Note: the PDK is modified. The flow below ran on ASAP7 with modified .lib files, in which the cells' delays, pin capacitances and power were randomly rescaled. The results are therefore not those of the original ASAP7. The other PDK files (.lef, .gds, wire RC) are unchanged.

==> src/rtl/nx_stream_arbiter.sv <==
// nx_stream_arbiter
//
// Shares one outbound message stream between INPUTS inbound streams. The
// arbiter uses round-robin selection with an optional burst allowance: a
// requester may keep the grant for up to BURST consecutive messages while it
// stays valid, and then the grant rotates. The output is one registered stage,
// so it carries one message per cycle when downstream never stalls.
//
// Handshake rule: a transfer happens on a clock edge where valid and ready are
// both high. Valid never depends on ready. The only combinational path from
// valid to ready is through the winner selection that drives o_inbound_ready.
//
// Ports
//   i_clk            clock
//   i_rst            asynchronous, active-high reset
//   i_inbound_data   INPUTS messages of W bits; requester k uses [k*W +: W]
//   i_inbound_valid  per-requester valid
//   o_inbound_ready  per-requester ready (one-hot or zero)
//   o_outbound_data  registered message
//   o_outbound_valid registered valid
//   i_outbound_ready downstream ready
//   o_grant_id       index of the most recently accepted requester
//   o_idle           no buffered message and no inbound valid
module nx_stream_arbiter #(
    parameter int INPUTS = 4,
    parameter int BURST  = 1,
    parameter int W      = 8,
    localparam int IDW   = (INPUTS > 1) ? $clog2(INPUTS) : 1,
    localparam int BW    = (BURST > 1) ? $clog2(BURST) : 1
) (
    input  logic                i_clk,
    input  logic                i_rst,
    input  logic [INPUTS*W-1:0] i_inbound_data,
    input  logic [INPUTS-1:0]   i_inbound_valid,
    output logic [INPUTS-1:0]   o_inbound_ready,
    output logic [W-1:0]        o_outbound_data,
    output logic                o_outbound_valid,
    input  logic                i_outbound_ready,
    output logic [IDW-1:0]      o_grant_id,
    output logic                o_idle
);

    logic [W-1:0]   data_q,  data_d;
    logic           valid_q, valid_d;
    logic [IDW-1:0] last_q,  last_d;
    logic [BW-1:0]  burst_q, burst_d;

    logic           load_ok;
    logic           any_valid;
    logic           hold;
    logic           found;
    logic [IDW-1:0] winner;
    logic [IDW-1:0] idx;

    assign load_ok   = !valid_q || i_outbound_ready;
    assign any_valid = |i_inbound_valid;

    // Winner selection. burst_q counts extra grants beyond the first in the
    // current run, so holding is allowed while it is below BURST-1. When not
    // holding, the scan starts just after last_q and ends at last_q itself,
    // so the previous winner is considered only after everyone else.
    always_comb begin
        hold   = 1'b0;
        found  = 1'b0;
        winner = last_q;
        idx    = last_q;
        if (BURST > 1 && INPUTS > 1) begin
            hold = i_inbound_valid[last_q] && (int'(burst_q) < BURST - 1);
        end
        if (!hold) begin
            for (int k = 1; k <= INPUTS; k++) begin
                idx = IDW'((int'(last_q) + k) % INPUTS);
                if (!found && i_inbound_valid[idx]) begin
                    winner = idx;
                    found  = 1'b1;
                end
            end
        end
    end

    always_comb begin
        o_inbound_ready = '0;
        if (load_ok && any_valid) begin
            o_inbound_ready[winner] = 1'b1;
        end
    end

    always_comb begin
        data_d  = data_q;
        valid_d = valid_q;
        last_d  = last_q;
        burst_d = burst_q;
        if (load_ok) begin
            if (any_valid) begin
                data_d  = i_inbound_data[int'(winner)*W +: W];
                valid_d = 1'b1;
                last_d  = winner;
                burst_d = hold ? burst_q + BW'(1) : '0;
            end else begin
                // Nothing to load: the stage drains if downstream takes it.
                valid_d = i_outbound_ready ? 1'b0 : valid_q;
            end
        end
    end

    always_ff @(posedge i_clk or posedge i_rst) begin
        if (i_rst) begin
            data_q  <= '0;
            valid_q <= 1'b0;
            last_q  <= IDW'(INPUTS - 1);
            burst_q <= '0;
        end else begin
            data_q  <= data_d;
            valid_q <= valid_d;
            last_q  <= last_d;
            burst_q <= burst_d;
        end
    end

    assign o_outbound_data  = data_q;
    assign o_outbound_valid = valid_q;
    assign o_grant_id       = last_q;
    assign o_idle           = !valid_q && !any_valid;

endmodule

==> config.mk <==
export PLATFORM = asap7
export DESIGN_NAME = nx_stream_arbiter
export DESIGN_NICKNAME = d
export VERILOG_FILES = /design/src/rtl/nx_stream_arbiter.sv
export SDC_FILE = /design/constraint.sdc
export NUM_CORES = 1
export LEC_CHECK = 0
export BUFFER_PORTS_ARGS = -buffer_cell BUFx2_ASAP7_75t_R
export CORE_ASPECT_RATIO = 1.2
export CORE_MARGIN = 0.5
export CORE_UTILIZATION = 47
export CORNER = WC
export DETAILED_ROUTE_END_ITERATION = 16
export HOLD_SLACK_MARGIN = 5.0
export PLACE_DENSITY = 0.81
export SETUP_SLACK_MARGIN = 20.0
export SYNTH_ARGS = -nofsm -noshare
export SYNTH_HDL_FRONTEND = slang
export SYNTH_SLANG_ARGS = --single-unit
export WC_NLDM_LIB_FILES = /design/modified/asap7sc7p5t_AO_RVT_SS_nldm_211120.lib /design/modified/asap7sc7p5t_INVBUF_RVT_SS_nldm_220122.lib /design/modified/asap7sc7p5t_OA_RVT_SS_nldm_211120.lib /design/modified/asap7sc7p5t_SIMPLE_RVT_SS_nldm_211120.lib /design/modified/asap7sc7p5t_SEQ_RVT_SS_nldm_220123.lib
==> constraint.sdc <==
# times in ps, capacitances in fF
create_clock -name i_clk -period 350 [get_ports i_clk]
set_input_delay 35 -clock i_clk [delete_from_list [all_inputs] [get_ports i_clk]]
set_output_delay 35 -clock i_clk [all_outputs]
set_load 2 [all_outputs]
==> asap7_excerpts/config.mk <==
# Some lines of asap7/config.mk
# A value set with ?= is a default, which the design's own settings replace.
export DONT_USE_CELLS          = *x1p*_ASAP7* *xp*_ASAP7*
export DONT_USE_CELLS          += SDF* ICG*
export PLACE_DENSITY ?= 0.60
export MIN_ROUTING_LAYER       ?= M2
export MIN_CLK_ROUTING_LAYER   ?= M4
export MAX_ROUTING_LAYER       ?= M7
==> asap7_excerpts/tech.lef <==
# Some lines of asap7/lef/asap7_tech_1x_201209.lef
LAYER M2
  TYPE ROUTING ;
  DIRECTION HORIZONTAL ;
  WIDTH 0.018 ;
  PITCH 0.045 0.036 ;
END M2
LAYER M3
  TYPE ROUTING ;
  DIRECTION VERTICAL ;
  PITCH 0.036 ;
  WIDTH 0.018 ;
END M3
LAYER M4
  TYPE ROUTING ;
  DIRECTION HORIZONTAL ;
  PITCH 0.048 ;
  WIDTH 0.024 ;
END M4
LAYER M5
  TYPE ROUTING ;
  DIRECTION VERTICAL ;
  PITCH 0.048 ;
  WIDTH 0.024 ;
END M5
LAYER M6
  TYPE ROUTING ;
  DIRECTION HORIZONTAL ;
  PITCH 0.064 ;
  WIDTH 0.032 ;
END M6
LAYER M7
  TYPE ROUTING ;
  DIRECTION VERTICAL ;
  PITCH 0.064 ;
  WIDTH 0.032 ;
  TYPE ROUTING ;
  DIRECTION VERTICAL ;
END M7
# Some lines of asap7/lef/asap7sc7p5t_28_R_1x_220121a.lef
SITE asap7sc7p5t
  CLASS CORE ;
  SIZE 0.054 BY 0.270 ;
END asap7sc7p5t
==> asap7_excerpts/setRC.tcl <==
# Some lines of asap7/setRC.tcl
# kohm/um and fF/um, for estimates until the routed wires are extracted.
set_layer_rc -layer M2 -resistance 4.62311E-02 -capacitance 1.84542E-01
set_layer_rc -layer M3 -resistance 3.63251E-02 -capacitance 1.53955E-01
set_layer_rc -layer M4 -resistance 2.03083E-02 -capacitance 1.89434E-01
set_layer_rc -layer M5 -resistance 1.93005E-02 -capacitance 1.71593E-01
set_layer_rc -layer M6 -resistance 1.18619E-02 -capacitance 1.76146E-01
set_layer_rc -layer M7 -resistance 1.25311E-02 -capacitance 1.47030E-01
set_wire_rc -signal -resistance 3.23151E-02 -capacitance 1.73323E-01
set_wire_rc -clock -resistance 5.13971E-02 -capacitance 1.44549E-01
==> asap7_excerpts/modified/cells.lib <==
/* Modified .lib (not the original ASAP7 values) */
/* An excerpt, not the whole library; the values are the modified ones that the flow read. It holds,
   for a selection of cell families, the type with the most total area after synthesis of run 1. It
   also covers part of the worst setup path after layout of run 1. Some of that path's arcs have
   their delay table, with only the index points near the path's slews and loads. Where several
   tables fit an arc's edges, the slowest sets its delay; tables that set no delay on this path are
   left out. Further tables are examples, with their first few index points only. Units and nominal
   conditions, the same in each file, are given once. Everything else is left out. */
/* /design/modified/asap7sc7p5t_AO_RVT_SS_nldm_211120.lib (modified) */
library (asap7sc7p5t_AO_RVT_SS_nldm_211120) {
  delay_model : table_lookup;
  capacitive_load_unit (1,ff);
  leakage_power_unit : "1pW";
  time_unit : "1ps";
  voltage_unit : "1V";
  nom_voltage : 0.63;
  lu_table_template (delay_template_7x7_x1) {
    variable_1 : input_net_transition;
    variable_2 : total_output_net_capacitance;
  }
  power_lut_template (power_template_7x7_x1) {
    variable_1 : input_transition_time;
    variable_2 : total_output_net_capacitance;
  }
  cell (AO221x1_ASAP7_75t_R) {
    area : 0.1458;
    leakage_power () {
      value : 1676.86;
    }
    pin (Y) {
      direction : output;
      function : "(A1 * A2) + (B1 * B2) + (C)";
      internal_power () {
        related_pin : "C";
        when : "(!A1 * !A2 * !B1 * !B2)";
        rise_power (power_template_7x7_x1) {
          index_1 ("5, 10");
          index_2 ("0.72, 1.44");
          values ( \
            "0.0538642, 0.0557228", \
            "0.0530089, 0.0549136" \
          );
        }
      }
    }
    pin (A1) {
      direction : input;
      capacitance : 0.437155;
    }
    pin (A2) {
      direction : input;
      capacitance : 0.404668;
    }
    pin (B1) {
      direction : input;
      capacitance : 0.483656;
    }
    pin (B2) {
      direction : input;
      capacitance : 0.451061;
    }
    pin (C) {
      direction : input;
      capacitance : 0.447895;
    }
  }
  cell (AO22x1_ASAP7_75t_R) {
    area : 0.13122;
    pin (Y) {
      direction : output;
      function : "(A1 * A2) + (B1 * B2)";
      timing () {
        related_pin : "B2";
        timing_sense : positive_unate;
        timing_type : combinational;
        when : "(!A1 * A2 * B1)";
        cell_fall (delay_template_7x7_x1) {
          index_1 ("20, 40");
          index_2 ("0.72, 1.44");
          values ( \
            "36.7196, 41.2972", \
            "42.3258, 46.7656" \
          );
        }
      }
    }
    pin (A1) {
      direction : input;
      capacitance : 0.347415;
    }
    pin (A2) {
      direction : input;
      capacitance : 0.380679;
    }
    pin (B1) {
      direction : input;
      capacitance : 0.36981;
    }
    pin (B2) {
      direction : input;
      capacitance : 0.395381;
    }
  }
}
/* /design/modified/asap7sc7p5t_INVBUF_RVT_SS_nldm_220122.lib (modified) */
library (asap7sc7p5t_INVBUF_RVT_SS_nldm_211120) {
  lu_table_template (delay_template_7x7_x1) {
    variable_1 : input_net_transition;
    variable_2 : total_output_net_capacitance;
  }
  cell (BUFx2_ASAP7_75t_R) {
    area : 0.0729;
    pin (Y) {
      direction : output;
      function : "A";
      timing () {
        related_pin : "A";
        timing_sense : positive_unate;
        timing_type : combinational;
        cell_rise (delay_template_7x7_x1) {
          index_1 ("10, 20");
          index_2 ("1.44, 2.88");
          values ( \
            "21.3064, 25.6167", \
            "24.2166, 28.488" \
          );
        }
      }
    }
    pin (A) {
      direction : input;
      capacitance : 0.531825;
    }
  }
  cell (BUFx6f_ASAP7_75t_R) {
    area : 0.1458;
    leakage_power () {
      value : 8316.83;
    }
    pin (Y) {
      direction : output;
      function : "A";
      timing () {
        related_pin : "A";
        timing_sense : positive_unate;
        timing_type : combinational;
        cell_fall (delay_template_7x7_x1) {
          index_1 ("10, 20");
          index_2 ("2.88, 5.76");
          values ( \
            "20.5133, 23.2009", \
            "23.3346, 26.0759" \
          );
        }
      }
    }
    pin (A) {
      direction : input;
      capacitance : 1.1752;
    }
  }
  cell (INVx1_ASAP7_75t_R) {
    area : 0.04374;
    leakage_power () {
      value : 1032.45;
    }
    pin (Y) {
      direction : output;
      function : "!A";
      timing () {
        related_pin : "A";
        timing_sense : negative_unate;
        timing_type : combinational;
        cell_rise (delay_template_7x7_x1) {
          index_1 ("5, 10");
          index_2 ("0.72, 1.44");
          values ( \
            "9.63795, 14.1846", \
            "11.3543, 15.9323" \
          );
        }
      }
    }
    pin (A) {
      direction : input;
      capacitance : 0.4688;
    }
  }
}
/* /design/modified/asap7sc7p5t_OA_RVT_SS_nldm_211120.lib (modified) */
library (asap7sc7p5t_OA_RVT_SS_nldm_211120) {
  lu_table_template (delay_template_7x7_x1) {
    variable_1 : input_net_transition;
    variable_2 : total_output_net_capacitance;
  }
  cell (OA211x2_ASAP7_75t_R) {
    area : 0.11664;
    leakage_power () {
      value : 3344.63;
    }
    pin (Y) {
      direction : output;
      function : "(A1 * B * C) + (A2 * B * C)";
      timing () {
        related_pin : "A1";
        timing_sense : positive_unate;
        timing_type : combinational;
        cell_rise (delay_template_7x7_x1) {
          index_1 ("5, 10");
          index_2 ("1.44, 2.88, 5.76");
          values ( \
            "22.7003, 26.615, 33.1679", \
            "23.5328, 27.4379, 33.9988" \
          );
        }
      }
    }
    pin (A1) {
      direction : input;
      capacitance : 0.416317;
    }
    pin (A2) {
      direction : input;
      capacitance : 0.442891;
    }
    pin (B) {
      direction : input;
      capacitance : 0.335747;
    }
    pin (C) {
      direction : input;
      capacitance : 0.345144;
    }
  }
}
/* /design/modified/asap7sc7p5t_SIMPLE_RVT_SS_nldm_211120.lib (modified) */
library (asap7sc7p5t_SIMPLE_RVT_SS_nldm_211120) {
  lu_table_template (delay_template_7x7_x1) {
    variable_1 : input_net_transition;
    variable_2 : total_output_net_capacitance;
  }
  power_lut_template (power_template_7x7_x1) {
    variable_1 : input_transition_time;
    variable_2 : total_output_net_capacitance;
  }
  cell (AND2x2_ASAP7_75t_R) {
    area : 0.08748;
    leakage_power () {
      value : 1784.18;
    }
    pin (Y) {
      direction : output;
      function : "(A * B)";
      timing () {
        related_pin : "B";
        timing_sense : positive_unate;
        timing_type : combinational;
        cell_fall (delay_template_7x7_x1) {
          index_1 ("10, 20");
          index_2 ("1.44, 2.88");
          values ( \
            "31.6401, 36.5784", \
            "35.394, 40.3299" \
          );
        }
      }
      internal_power () {
        related_pin : "B";
        rise_power (power_template_7x7_x1) {
          index_1 ("5, 10");
          index_2 ("1.44, 2.88, 5.76");
          values ( \
            "0.0958051, 0.0999796, 0.103687", \
            "0.0946335, 0.0985313, 0.10234" \
          );
        }
      }
    }
    pin (A) {
      direction : input;
      capacitance : 0.420646;
    }
    pin (B) {
      direction : input;
      capacitance : 0.460965;
    }
  }
  cell (NAND2x1_ASAP7_75t_R) {
    area : 0.08748;
    leakage_power () {
      value : 938.308;
    }
    pin (Y) {
      direction : output;
      function : "(!A) + (!B)";
      timing () {
        related_pin : "A";
        timing_sense : negative_unate;
        timing_type : combinational;
        cell_rise (delay_template_7x7_x1) {
          index_1 ("5, 10, 20");
          index_2 ("0.72, 1.44, 2.88");
          values ( \
            "12.077, 15.9064, 23.4039", \
            "13.4035, 17.2658, 24.7945", \
            "16.2578, 20.0966, 27.6255" \
          );
        }
      }
    }
    pin (A) {
      direction : input;
      capacitance : 0.804662;
    }
    pin (B) {
      direction : input;
      capacitance : 0.804266;
    }
  }
  cell (NOR2x1_ASAP7_75t_R) {
    area : 0.08748;
    leakage_power () {
      value : 1054.97;
    }
    pin (Y) {
      direction : output;
      function : "(!A * !B)";
      timing () {
        related_pin : "A";
        timing_sense : negative_unate;
        timing_type : combinational;
        cell_rise (delay_template_7x7_x1) {
          index_1 ("10, 20");
          index_2 ("0.72, 1.44");
          values ( \
            "12.6172, 16.4117", \
            "14.9058, 18.7287" \
          );
        }
      }
    }
    pin (A) {
      direction : input;
      capacitance : 0.846185;
    }
    pin (B) {
      direction : input;
      capacitance : 0.860089;
    }
  }
  cell (OR3x1_ASAP7_75t_R) {
    area : 0.08748;
    leakage_power () {
      value : 1778.58;
    }
    pin (Y) {
      direction : output;
      function : "(A) + (B) + (C)";
    }
    pin (A) {
      direction : input;
      capacitance : 0.433851;
    }
    pin (B) {
      direction : input;
      capacitance : 0.403613;
    }
    pin (C) {
      direction : input;
      capacitance : 0.404025;
    }
  }
  cell (OR3x2_ASAP7_75t_R) {
    area : 0.10206;
    pin (Y) {
      direction : output;
      function : "(A) + (B) + (C)";
      timing () {
        related_pin : "A";
        timing_sense : positive_unate;
        timing_type : combinational;
        cell_fall (delay_template_7x7_x1) {
          index_1 ("20, 40");
          index_2 ("1.44, 2.88, 5.76");
          values ( \
            "37.8512, 42.3526, 49.4535", \
            "41.4713, 45.9648, 53.0596" \
          );
        }
      }
    }
    pin (A) {
      direction : input;
      capacitance : 0.434295;
    }
    pin (B) {
      direction : input;
      capacitance : 0.40192;
    }
    pin (C) {
      direction : input;
      capacitance : 0.425254;
    }
  }
  cell (TIEHIx1_ASAP7_75t_R) {
    area : 0.04374;
    leakage_power () {
      value : 1.09466;
    }
    pin (H) {
      direction : output;
      function : "1";
    }
  }
}
/* /design/modified/asap7sc7p5t_SEQ_RVT_SS_nldm_220123.lib (modified) */
library (asap7sc7p5t_SEQ_RVT_SS_nldm_220123) {
  lu_table_template (delay_template_7x7) {
    variable_1 : input_net_transition;
    variable_2 : total_output_net_capacitance;
  }
  power_lut_template (passive_power_template_7x1) {
    variable_1 : input_transition_time;
  }
  cell (DFFASRHQNx1_ASAP7_75t_R) {
    area : 0.37908;
    leakage_power () {
      value : 3443.78;
    }
    pin (QN) {
      direction : output;
      function : "IQN";
      timing () {
        related_pin : "CLK";
        timing_sense : non_unate;
        timing_type : rising_edge;
        cell_fall (delay_template_7x7) {
          index_1 ("10, 20, 40");
          index_2 ("0.72, 1.44, 2.88");
          values ( \
            "46.8411, 52.1844, 60.2775", \
            "48.951, 54.2809, 62.3768", \
            "52.8871, 58.2164, 66.3178" \
          );
        }
      }
    }
    pin (CLK) {
      direction : input;
      capacitance : 0.377564;
      internal_power () {
        when : "(!D * !RESETN * !SETN * !QN)";
        rise_power (passive_power_template_7x1) {
          index_1 ("5, 10, 20");
          values ( \
            "0.214391, 0.212803, 0.210288" \
          );
        }
      }
    }
    pin (D) {
      direction : input;
      capacitance : 0.459196;
    }
    pin (RESETN) {
      direction : input;
      capacitance : 0.612502;
    }
    pin (SETN) {
      direction : input;
      capacitance : 0.892977;
    }
    ff (IQN,IQNN) {
      clear : "!SETN";
      clocked_on : "CLK";
      next_state : "!D";
      preset : "!RESETN";
    }
  }
}
(results with the modified .lib)
---- The excerpt's cells in the synthesized netlist of run 1 ----
instances and area
  library cell                   count  area of all instances (µm²)
  DFFASRHQNx1                    11     4.170
  AO221x1                        16     2.333
  AND2x2                         17     1.487
  BUFx6f                         9      1.312
  OA211x2                        9      1.050
  INVx1                          14     0.612
  NOR2x1                         5      0.437
  BUFx2                          4      0.292
  NAND2x1                        3      0.262
  OR3x1                          2      0.175
  AO22x1                         1      0.131
  TIEHIx1                        1      0.044
  types not in the excerpt (11)  16     1.560
  total                          108    13.866

---- Worst setup path after layout of run 1, arc by arc ----
With extracted wires. A load is pins plus wire; the timer also models wire resistance, so a delay can differ from the table's value at that load.
launch
  kind .................................... register to output
  launch clock arrival .................... 45.9 ps
arcs
  library cell  timing arc  edges       wire delay to the input (ps)  input slew (ps)  fanout  output load (fF)  arc delay (ps)  arrival at the output (ps)
  DFFASRHQNx1   CLK->QN     rise->fall  0.0                           24.2             4       2.56              61.2            107.1
  AO22x1        B2->Y       fall->fall  0.2                           32.8             1       0.47              38.8            146.0
  AND2x2        B->Y        fall->fall  0.0                           13.6             3       2.77              37.5            183.5
  OR3x2         A->Y        fall->fall  0.2                           23.2             2       2.09              40.4            224.1
  BUFx6f        A->Y        fall->fall  0.2                           18.7             6       4.46              24.1            248.3
  NOR2x1        A->Y        fall->rise  1.0                           13.0             1       0.55              12.4            261.7
  BUFx2         A->Y        rise->rise  0.0                           14.1             1       2.21              24.7            286.4
at the end point
  arrival ................................. 286.7 ps
  required time ........................... 315.0 ps
  path slack .............................. 28.3 ps

(results with the modified .lib)
==> impl_metrics.toml, run 1 <==
[global_route]
grt_pass1_vias = 1294
grt_overflow = 0
grt.total_usage_pct = 9.48
grt_max_degree = 18
grt_pass1_wl_um = 508

[clock_network]
cts_buffers = 3
clock_latency_ps = 46
clk_pin_slew_worst_paths_ps = 24
cts_root_buffer = "BUFx2"
cts.sinks = 11
cts_max_level = 1
cts_tree = "built"
cts_hold_buffers = 0
clockBufferDepth = 2

[synthesis]
ys_ff_latch = 11
synth_area_per_cell_um2 = 0.128
yosys_warnings = 1
netlist_top_cells_area = "DFFASRHQNx1 (30%), AO221x1 (17%), AND2x2 (11%), BUFx6f (9.5%), OA211x2 (7.6%)"
synth_commonest_cells = "AND2x2 (17), AO221x1 (16), INVx1 (14)"
yosysSeqAreaShare_pct = 30.1
synth_flop_cell = "DFFASRHQNx1"
synthDominantCellAreaShare_pct = 30.1
synth_area_leader_cell = "DFFASRHQNx1"
synth_area_um2 = 13.9
syn_inst = 108
ys_async_sr_fraction_pct = 100
synthMostInstantiatedCell = "AND2x2"
ys_types = 23

[critical_path]
critPathLaunchType = "flip-flop"
r2r-start = "o_grant_id[0]"
cp_max_fo = 6
worstPathRequired_ps = 315
worstSetupEndpointType = "primary output"
rrSetupSlack_ps = 43
crit_chain = "AO22x1 -> AND2x2 -> OR3x2 -> BUFx6f -> NOR2x1 -> BUFx2"
max_stage_delay_ps = 61
r2r-end = "o_outbound_data[5]"
cp_num_buf_inv = 2
crit_arrival_ps = 287
crit_family = "simple AND/OR/NAND/NOR gates"
criticalPathCategory = "flip-flop to primary output"
crit_slowest_cell = "DFFASRHQNx1"
r2r_cells = 7

[die]
die_y_um = 6.95
die_x_um = 5.96
core_um2 = 27.9
ioPinCount = 55
die_area_um2 = 41.4
start_util_pct = 49.8
fp-row-count = 21

[layout]
final-seq-area_um2 = 4.17
fin_cells = 210
num-fill-cells = 151
diodes = 0
drive_gt1_share_pct = 58.9
area.growth.synth_to_final_pct = 35.4
final_util_pct = 67.4
fin_area_um2 = 18.8
multiInputGateArea_um2 = 7.42
nets = 208

[drt]
drt_iter0_drc = 40
route.m4.wl_um = 40
wl_m2_um = 90
firstDrtPassIters = 4
routed_via_density = 6.16
vias = 1293
drt-total-wl_um = 319
wl_m3_um = 170
wl_per_cell_um = 1.52
post-route-drc-count = 0
ant_nets = 0

[timing]
setup_tns_ps = 0
period_share_pct = 91.9
drv_slew = 0
finalClockSkew_ps = 0.820
maxSlewHeadroom_pct = 58.3
period_needed_ps = 322
hold_viol_final = 0
final.setup.worst_slack_ps = 28.3
fmax_mhz = 3110
timing_worst_slew_pin_value_ps = 134
rsz0062_at_grt = "false"
setup_viol = 0

[place]
routabilityCongestion = 0.496
placed_cell_area_um2 = 17.8
place.port_buffers = 54
place_ws_ps = 33.6
dp.cells = 200
dp_hpwl_um = 243

[power_and_ir_drop]
powerDensity_nw_per_um2 = 8180
p_comb_share_pct = 57.5
power.share.clock_pct = 10.3
p_seq_share_pct = 32.3
leakage_nw = 216
p_int_w = 0.0000942
switchingPower_w = 0.0000592
sw_frac_of_total_pct = 38.5
ir_drop_v = 0.00473

[hold_path]
worstHoldStart = "i_outbound_ready"
min_to = "o_grant_id[0]"
hold_depth = 3
min_path_type = "primary input to flip-flop"

[status]
outcome = "finished clean"

[run]
max-cap-violations = 0
[flip-flops by register name (all words and copies together) (netlist names)]
signal            cells
o_grant_id            2
o_outbound_valid      1
o_outbound_data       8
[worst reg2reg max path: cells and delay by family, from the launching register on]
| kind | cells | stage delay, ps |
|---|---|---|
| flops | 1 | 61 |
| simple gates | 2 | 78 |
| buf+inv | 2 | 52 |
| compound gates | 3 | 114 |
[cell type report]
type / instances / area share, %
multi-input cells: 66 / 39.5
flip-flops and latches: 11 / 22.2
tie cells: 11 / 2.56
inverters: 16 / 4.04
clock buffers: 3 / 1.16
repair buffers: 60 / 23.8
well taps: 42 / 6.52
clock inverters: 1 / 0.233
[kinds of logic after synthesis]
logic type	count (synthesis)	synth area share (%)
compound gates	35	32.3
flops	11	30.1
simple gates	30	19.0
other cells	1	0.315
buf+inv	31	18.3
[power by group through the flow]
stage	sequential [W]	clock (W)	combinational, W
finish	0.0000496	0.0000158	0.0000883
CTS	0.0000506	0.0000157	0.0000812
global placement	0.0000509	0	0.0000771
floorplan	0.0000505	0	0.0000808
detailed placement	0.0000512	0	0.0000785
global route	0.0000500	0.0000169	0.0000925
[per-stage QoR]
stage	hold slack, ps	power [W]
6_report	25.5	0.000154
5_1_grt	24.3	0.000159
4_1_cts	25.0	0.000147
3_5_place_dp	70.4	0.000130
3_3_place_gp	67.7	0.000128
2_1_floorplan	51.9	0.000131
[how the worst max path moves through the flow]
stage	from	end	slack (ps)	depth (start not counted)
after floorplan	o_grant_id[0]	o_outbound_data[2]	54	7
after global placement	o_grant_id[0]	o_inbound_ready[1]	39	5
after detailed placement	o_grant_id[0]	o_inbound_ready[1]	34	5
after CTS	o_grant_id[0]	o_inbound_ready[1]	6	5
after global routing	o_grant_id[0]	o_inbound_ready[3]	21	7
final	o_grant_id[0]	o_inbound_ready[2]	28	6
[placed cells by master, fill, tap and decap left out, types with 2 or more instances in the layout]
master,count
NOR2x1,4
AO21x1,2
OA211x2,9
AO221x1,16
TIEHIx1,11
OR3x1,2
BUFx2,61
AND2x2,17
DFFASRHQNx1,11
OA21x2,4
INVx1,15
NAND2x1,2
[per-layer routing]
layer | GRT usage (%) | vias to the layer above | part of all wire, %
M7 | 0 | - | 0
M6 | 0 | 0 | 0
M5 | 3.82 | 0 | 5.3
M4 | 2.61 | 35 | 13
M3 | 20.7 | 132 | 53
M2 | 18.9 | 641 | 28
M1 | - | 485 | -
[timing repair]
| item | in CTS | in global routing |
|---|---|---|
| pin swaps | 1 | 1 |
| gates resized for setup | 3 | 1 |
| setup endpoints to repair | 4 | 4 |
| cloned | 1 | 0 |
| setup buffers | 0 | 5 |
Note: power is estimated with default switching activity, not from simulation.
==> inputs of run 2 (changes only) <==
REMOVE_ABC_BUFFERS = 1   (was default)
(results with the modified .lib)
==> run 2 against run 1 <==
- register-to-register slack improved by 2 ps
- first-iteration DRC count rose by 15%
- clock skew increased by 3.5 ps
- hold slack worse by 1.2 ps
- critical path type unchanged
- die area stayed put
- worst setup slack lost 6.7 ps
- via count down 5.3%
- non-clock buffer count down 3
- clock-buffer cell count stayed put
- largest cell class unchanged
- sequential share of layout area increased by 0.46 points
- routed wire length fell by 8.8%
- clock power shrank 8%
==> impl_metrics.toml, run 2 (synthesis gave the netlist of run 1 again) <==
[status]
outcome = "finished clean"

[timing]
setup_tns_ps = 0
period_needed_ps = 328
drv_slew = 0
hold_viol_final = 0
setup_viol = 0
final.setup.worst_slack_ps = 21.6
timing_worst_slew_pin_value_ps = 128
finalClockSkew_ps = 4.35
rsz0062_at_grt = "true"
maxSlewHeadroom_pct = 60.1
fmax_mhz = 3050
period_share_pct = 93.8

[critical_path]
cp_num_buf_inv = 2
max_stage_delay_ps = 66
worstPathRequired_ps = 315
critPathLaunchType = "flip-flop"
rrSetupSlack_ps = 45
crit_family = "compound AO/OA/AOI/OAI gates"
crit_slowest_cell = "DFFASRHQNx1"
crit_start = "o_grant_id[1]"
cp_max_fo = 10
criticalPathCategory = "flip-flop to primary output"
r2r_cells = 6
cp.depth = 6
r2r-start = "o_grant_id[0]"
worstSetupEndpointType = "primary output"
crit_arrival_ps = 293
crit_chain = "INVx4 -> OA211x2 -> AO21x1 -> OR2x2 -> AOI21x1 -> BUFx2"

[drt]
route.m4.wl_um = 29
routed_via_density = 5.92
post-route-drc-count = 0
wl_per_cell_um = 1.41
vias = 1225
wl_m2_um = 91
drt_iter0_drc = 46
drt-total-wl_um = 291
firstDrtPassIters = 4
wl_m3_um = 149
ant_nets = 0

[place]
placed_cell_area_um2 = 17.8
routabilityCongestion = 0.488
dp_hpwl_um = 236
place.port_buffers = 54
place_ws_ps = 34.5
dp.cells = 200

[clock_network]
cts_max_level = 1
clockBufferDepth = 2
cts_buffers = 3
clk_pin_slew_worst_paths_ps = 24
cts_root_buffer = "BUFx2"
cts.sinks = 11
cts_hold_buffers = 0
cts_tree = "built"
clock_latency_ps = 46

[layout]
layout_commonest_cell = "BUFx2"
fin_area_um2 = 18.4
diodes = 0
fin_cells = 207
area.growth.synth_to_final_pct = 32.7
drive_gt1_share_pct = 58.2
layout_common_cells = "BUFx2 (59), AND2x2 (17), AO221x1 (16)"
largest_register_ffs = 8
nets = 205

[global_route]
grt_max_degree = 21
grt_overflow = 0
grt.total_usage_pct = 8.37
grt_pass1_vias = 1234
grt_pass1_wl_um = 448

[hold_path]
worstHoldStart = "i_outbound_ready"
hold_depth = 3
min_path_type = "primary input to flip-flop"

[power_and_ir_drop]
ir_drop_v = 0.00438
leakage_nw = 207
powerDensity_nw_per_um2 = 8030

[die]
ioPinCount = 55
die_x_um = 5.96
core_um2 = 27.9
die_area_um2 = 41.4
fp-row-count = 21
die_y_um = 6.95
start_util_pct = 49.8

[run]
max-cap-violations = 0
==> run 2: changes by cell type in the layout (fill, tap and decap cells not counted) <==
| cell | before | now |
|---|---|---|
| OR2x6 | 1 | 0 |
| BUFx6f | 1 | 0 |
| BUFx2 | 61 | 59 |
| OR2x2 | 0 | 1 |
==> run 2: what timing repair did <==
item | 4_1_cts | 5_1_grt
setup endpoints to repair | 4 | 4
cloned | 0 | 1
pin swaps | 0 | 1
gates resized for setup | 1 | 2
setup buffers | 0 | 2
==> run 2: metal layers <==
metal	global-route usage, %	share of wire (%)	up-vias
M1	-	-	479
M2	17.5	31	596
M3	16.7	51	108
M4	1.77	10	42
M5	5.16	6.9	0
M6	0	0	0
M7	0	0	-
==> run 2: path summary, 6_finish.rpt <==
path | end
max | o_inbound_ready[3]
min | o_grant_id[0]
max reg2reg | o_outbound_data[3]
min reg2reg | o_outbound_data[0]
max in group asynchronous | o_grant_id[0]
min in group asynchronous | o_outbound_data[0]
==> run 2: layout make-up <==
| class | instances | area (um^2) |
|---|---|---|
| repair buffers | 57 | 4.17 |
| tie cells | 11 | 0.481 |
| multi-input cells | 66 | 7.33 |
| inverters | 16 | 0.758 |
| clock inverters | 1 | 0.0437 |
| clock buffers | 3 | 0.219 |
| flip-flops and latches | 11 | 4.17 |
| well taps | 42 | 1.22 |
| fillers | 161 | 9.46 |
==> run 2: tightest hold or removal path: stages <==
cell and delay (ps):
BUFx2 19, OAI21x1 10, OA21x2 21
==> run 2: stage by stage <==
step / hold WS [ps] / total power, W / utilization [%]
CTS: 24.7 / 0.000144 / 64.7
global route: 24.4 / 0.000153 / 66.0
finish: 24.3 / 0.000148 / 66.0
global placement: 67.6 / 0.000128 / 63.7
detailed placement: 69.7 / 0.000129 / 63.7
floorplan: 51.9 / 0.000105 / -
==> run 2: where the power goes <==
group          switching (W)  internal (W)
registers         0.00000421     0.0000457
logic              0.0000438     0.0000393
clock network     0.00000850    0.00000605
==> inputs of run 3 (changes only) <==
BUFFER_PORTS_ARGS = default   (was -buffer_cell BUFx2_ASAP7_75t_R)
CORE_UTILIZATION = 50   (was 47)
DONT_BUFFER_PORTS = 1   (was default)
PLACE_DENSITY = 0.68   (was 0.81)
(results with the modified .lib)
==> run 3 against run 2 <==
- first-iteration DRC count decreased by 26%
- hold slack lost 10 ps
- final area decreased by 21%
- non-clock buffer count shrank 53
- clock skew is 1.7 ps lower
- clock-buffer cell count unchanged
- worst setup slack worse by 2.1 ps
- core utilization decreased by 12 points
- flip-flop and latch count stayed put
- combinational power down 22%
- critical path type unchanged
- critical endpoint unchanged
- largest cell class unchanged
==> impl_metrics.toml, run 3 (synthesis gave the netlist of run 1 again) <==
[die]
core_um2 = 26.9
start_util_pct = 51.5
ioPinCount = 55
fp-row-count = 21
die_y_um = 6.77
die_x_um = 5.81
die_area_um2 = 39.3

[layout]
nets = 152
layout_commonest_cell = "AND2x2"
layout_common_cells = "AND2x2 (17), AO221x1 (16), INVx1 (15)"
area.growth.synth_to_final_pct = 4.41
fin_area_um2 = 14.5
num-fill-cells = 161
final_util_pct = 53.7
drive_gt1_share_pct = 38.4
fin_cells = 154
largest_register_ffs = 8
diodes = 0

[critical_path]
worstSetupEndpointType = "primary output"
r2r-end = "o_outbound_data[5]"
cp_max_fo = 17
critPathLaunchType = "flip-flop"
crit_slowest_cell = "NOR2x1"
r2r-start = "o_grant_id[0]"
crit_start = "o_grant_id[0]"
worstPathRequired_ps = 315
crit_family = "simple AND/OR/NAND/NOR gates"
criticalPathCategory = "flip-flop to primary output"
r2r_cells = 5
crit_chain = "AO22x1 -> AND2x2 -> NOR2x1 -> AOI21x1"
crit_arrival_ps = 295
rrSetupSlack_ps = 52
cp_num_buf_inv = 0
max_stage_delay_ps = 64

[global_route]
grt.total_usage_pct = 8.80
grt_overflow = 0
grt_max_degree = 21
grt_pass1_vias = 1062
grt_pass1_wl_um = 427

[drt]
drt-total-wl_um = 282
wl_m3_um = 133
wl_per_cell_um = 1.83
firstDrtPassIters = 4
route.m4.wl_um = 32
wl_m2_um = 89
routed_via_density = 6.71
ant_nets = 0
drt_iter0_drc = 34
post-route-drc-count = 0
vias = 1034

[timing]
setup_viol = 0
period_share_pct = 94.4
setup_tns_ps = 0
final.setup.worst_slack_ps = 19.5
fmax_mhz = 3030
hold_viol_final = 0
rsz0062_at_grt = "true"
maxSlewHeadroom_pct = 55.8
period_needed_ps = 330
drv_slew = 0
timing_worst_slew_pin_value_ps = 141
finalClockSkew_ps = 2.67

[place]
place_ws_ps = 49.0
place.port_buffers = 0
dp.cells = 146
dp_hpwl_um = 204
placed_cell_area_um2 = 13.8
routabilityCongestion = 0.527

[clock_network]
clk_pin_slew_worst_paths_ps = 25
cts_tree = "built"
cts_buffers = 3
cts.sinks = 11
cts_max_level = 1
clockBufferDepth = 2
clock_latency_ps = 46
cts_root_buffer = "BUFx2"

[run]
max-cap-violations = 0

[power_and_ir_drop]
leakage_nw = 126
ir_drop_v = 0.00348
powerDensity_nw_per_um2 = 9020

[hold_path]
min_path_type = "primary input to asynchronous set/reset pin"

[status]
outcome = "finished clean"
## run 3: cell types whose count changed in the layout (fill, tap and decap cells not counted)
| cell | change |
|---|---|
| AND3x1 | -1 |
| AND3x2 | +1 |
| BUFx2 | -52 |
| BUFx3 | -1 |
| NOR2x1 | +1 |
| NOR2x2 | -1 |
## run 3: worst reg2reg max path, stage delays in order (launching register included)
cell and delay, ps:
DFFASRHQNx1 64, AO22x1 40, AND2x2 36, NOR2x1 64
AO221x1 53, OA211x2 23
## run 3: worst max-delay path by stage
| stage | slack (ps) | to | depth (start not counted) |
|---|---|---|---|
| 2_1_floorplan | 50 | o_inbound_ready[1] | 4 |
| 3_3_place_gp | 55 | o_outbound_data[1] | 5 |
| 3_5_place_dp | 49 | o_outbound_data[1] | 5 |
| 4_1_cts | 17 | o_inbound_ready[3] | 4 |
| 5_1_grt | 11 | o_inbound_ready[3] | 4 |
| 6_report | 20 | o_inbound_ready[3] | 4 |
## run 3: power by group
group,total [W],switching [W],leakage (nW),internal (W)
Sequential,0.0000501,0.00000442,25.2,0.0000457
Combinational,0.0000651,0.0000385,95.8,0.0000266
Clock,0.0000154,0.00000930,4.67,0.00000606
## run 3: what timing repair did
action	in CTS	in global routing
cloned	0	1
resized for setup	2	1
hold buffers	1	0
endpoints found under the hold margin	2	0
pin swaps	0	1
setup buffers	0	2
setup endpoints to repair	3	3
## run 3: final cells by class
cell class | instances | area [um^2] | area share (%)
well taps | 42 | 1.22 | 8.46
flip-flops and latches | 11 | 4.17 | 28.8
multi-input cells | 66 | 7.29 | 50.4
clock buffers | 3 | 0.219 | 1.51
tie cells | 11 | 0.481 | 3.32
inverters | 16 | 0.758 | 5.24
repair buffers | 4 | 0.292 | 2.01
clock inverters | 1 | 0.0437 | 0.302
## run 3: routing by layer
layer  vias up  share of wire (%)  global-route usage (%)
M1         373                  -                       -
M3         100                 47                    19.0
M5           0                9.2                    3.95
M7           -                  0                       0
M6           0                  0                       0
M2         525                 32                    16.9
M4          36                 11                    3.33
## run 3: per-stage QoR
stage               hold slack, ps  total power (W)
detailed placement            53.6         0.000112
floorplan                     51.9         0.000105
global route                  18.8         0.000136
finish                        14.3         0.000131
CTS                           15.8         0.000128
global placement              53.5         0.000111
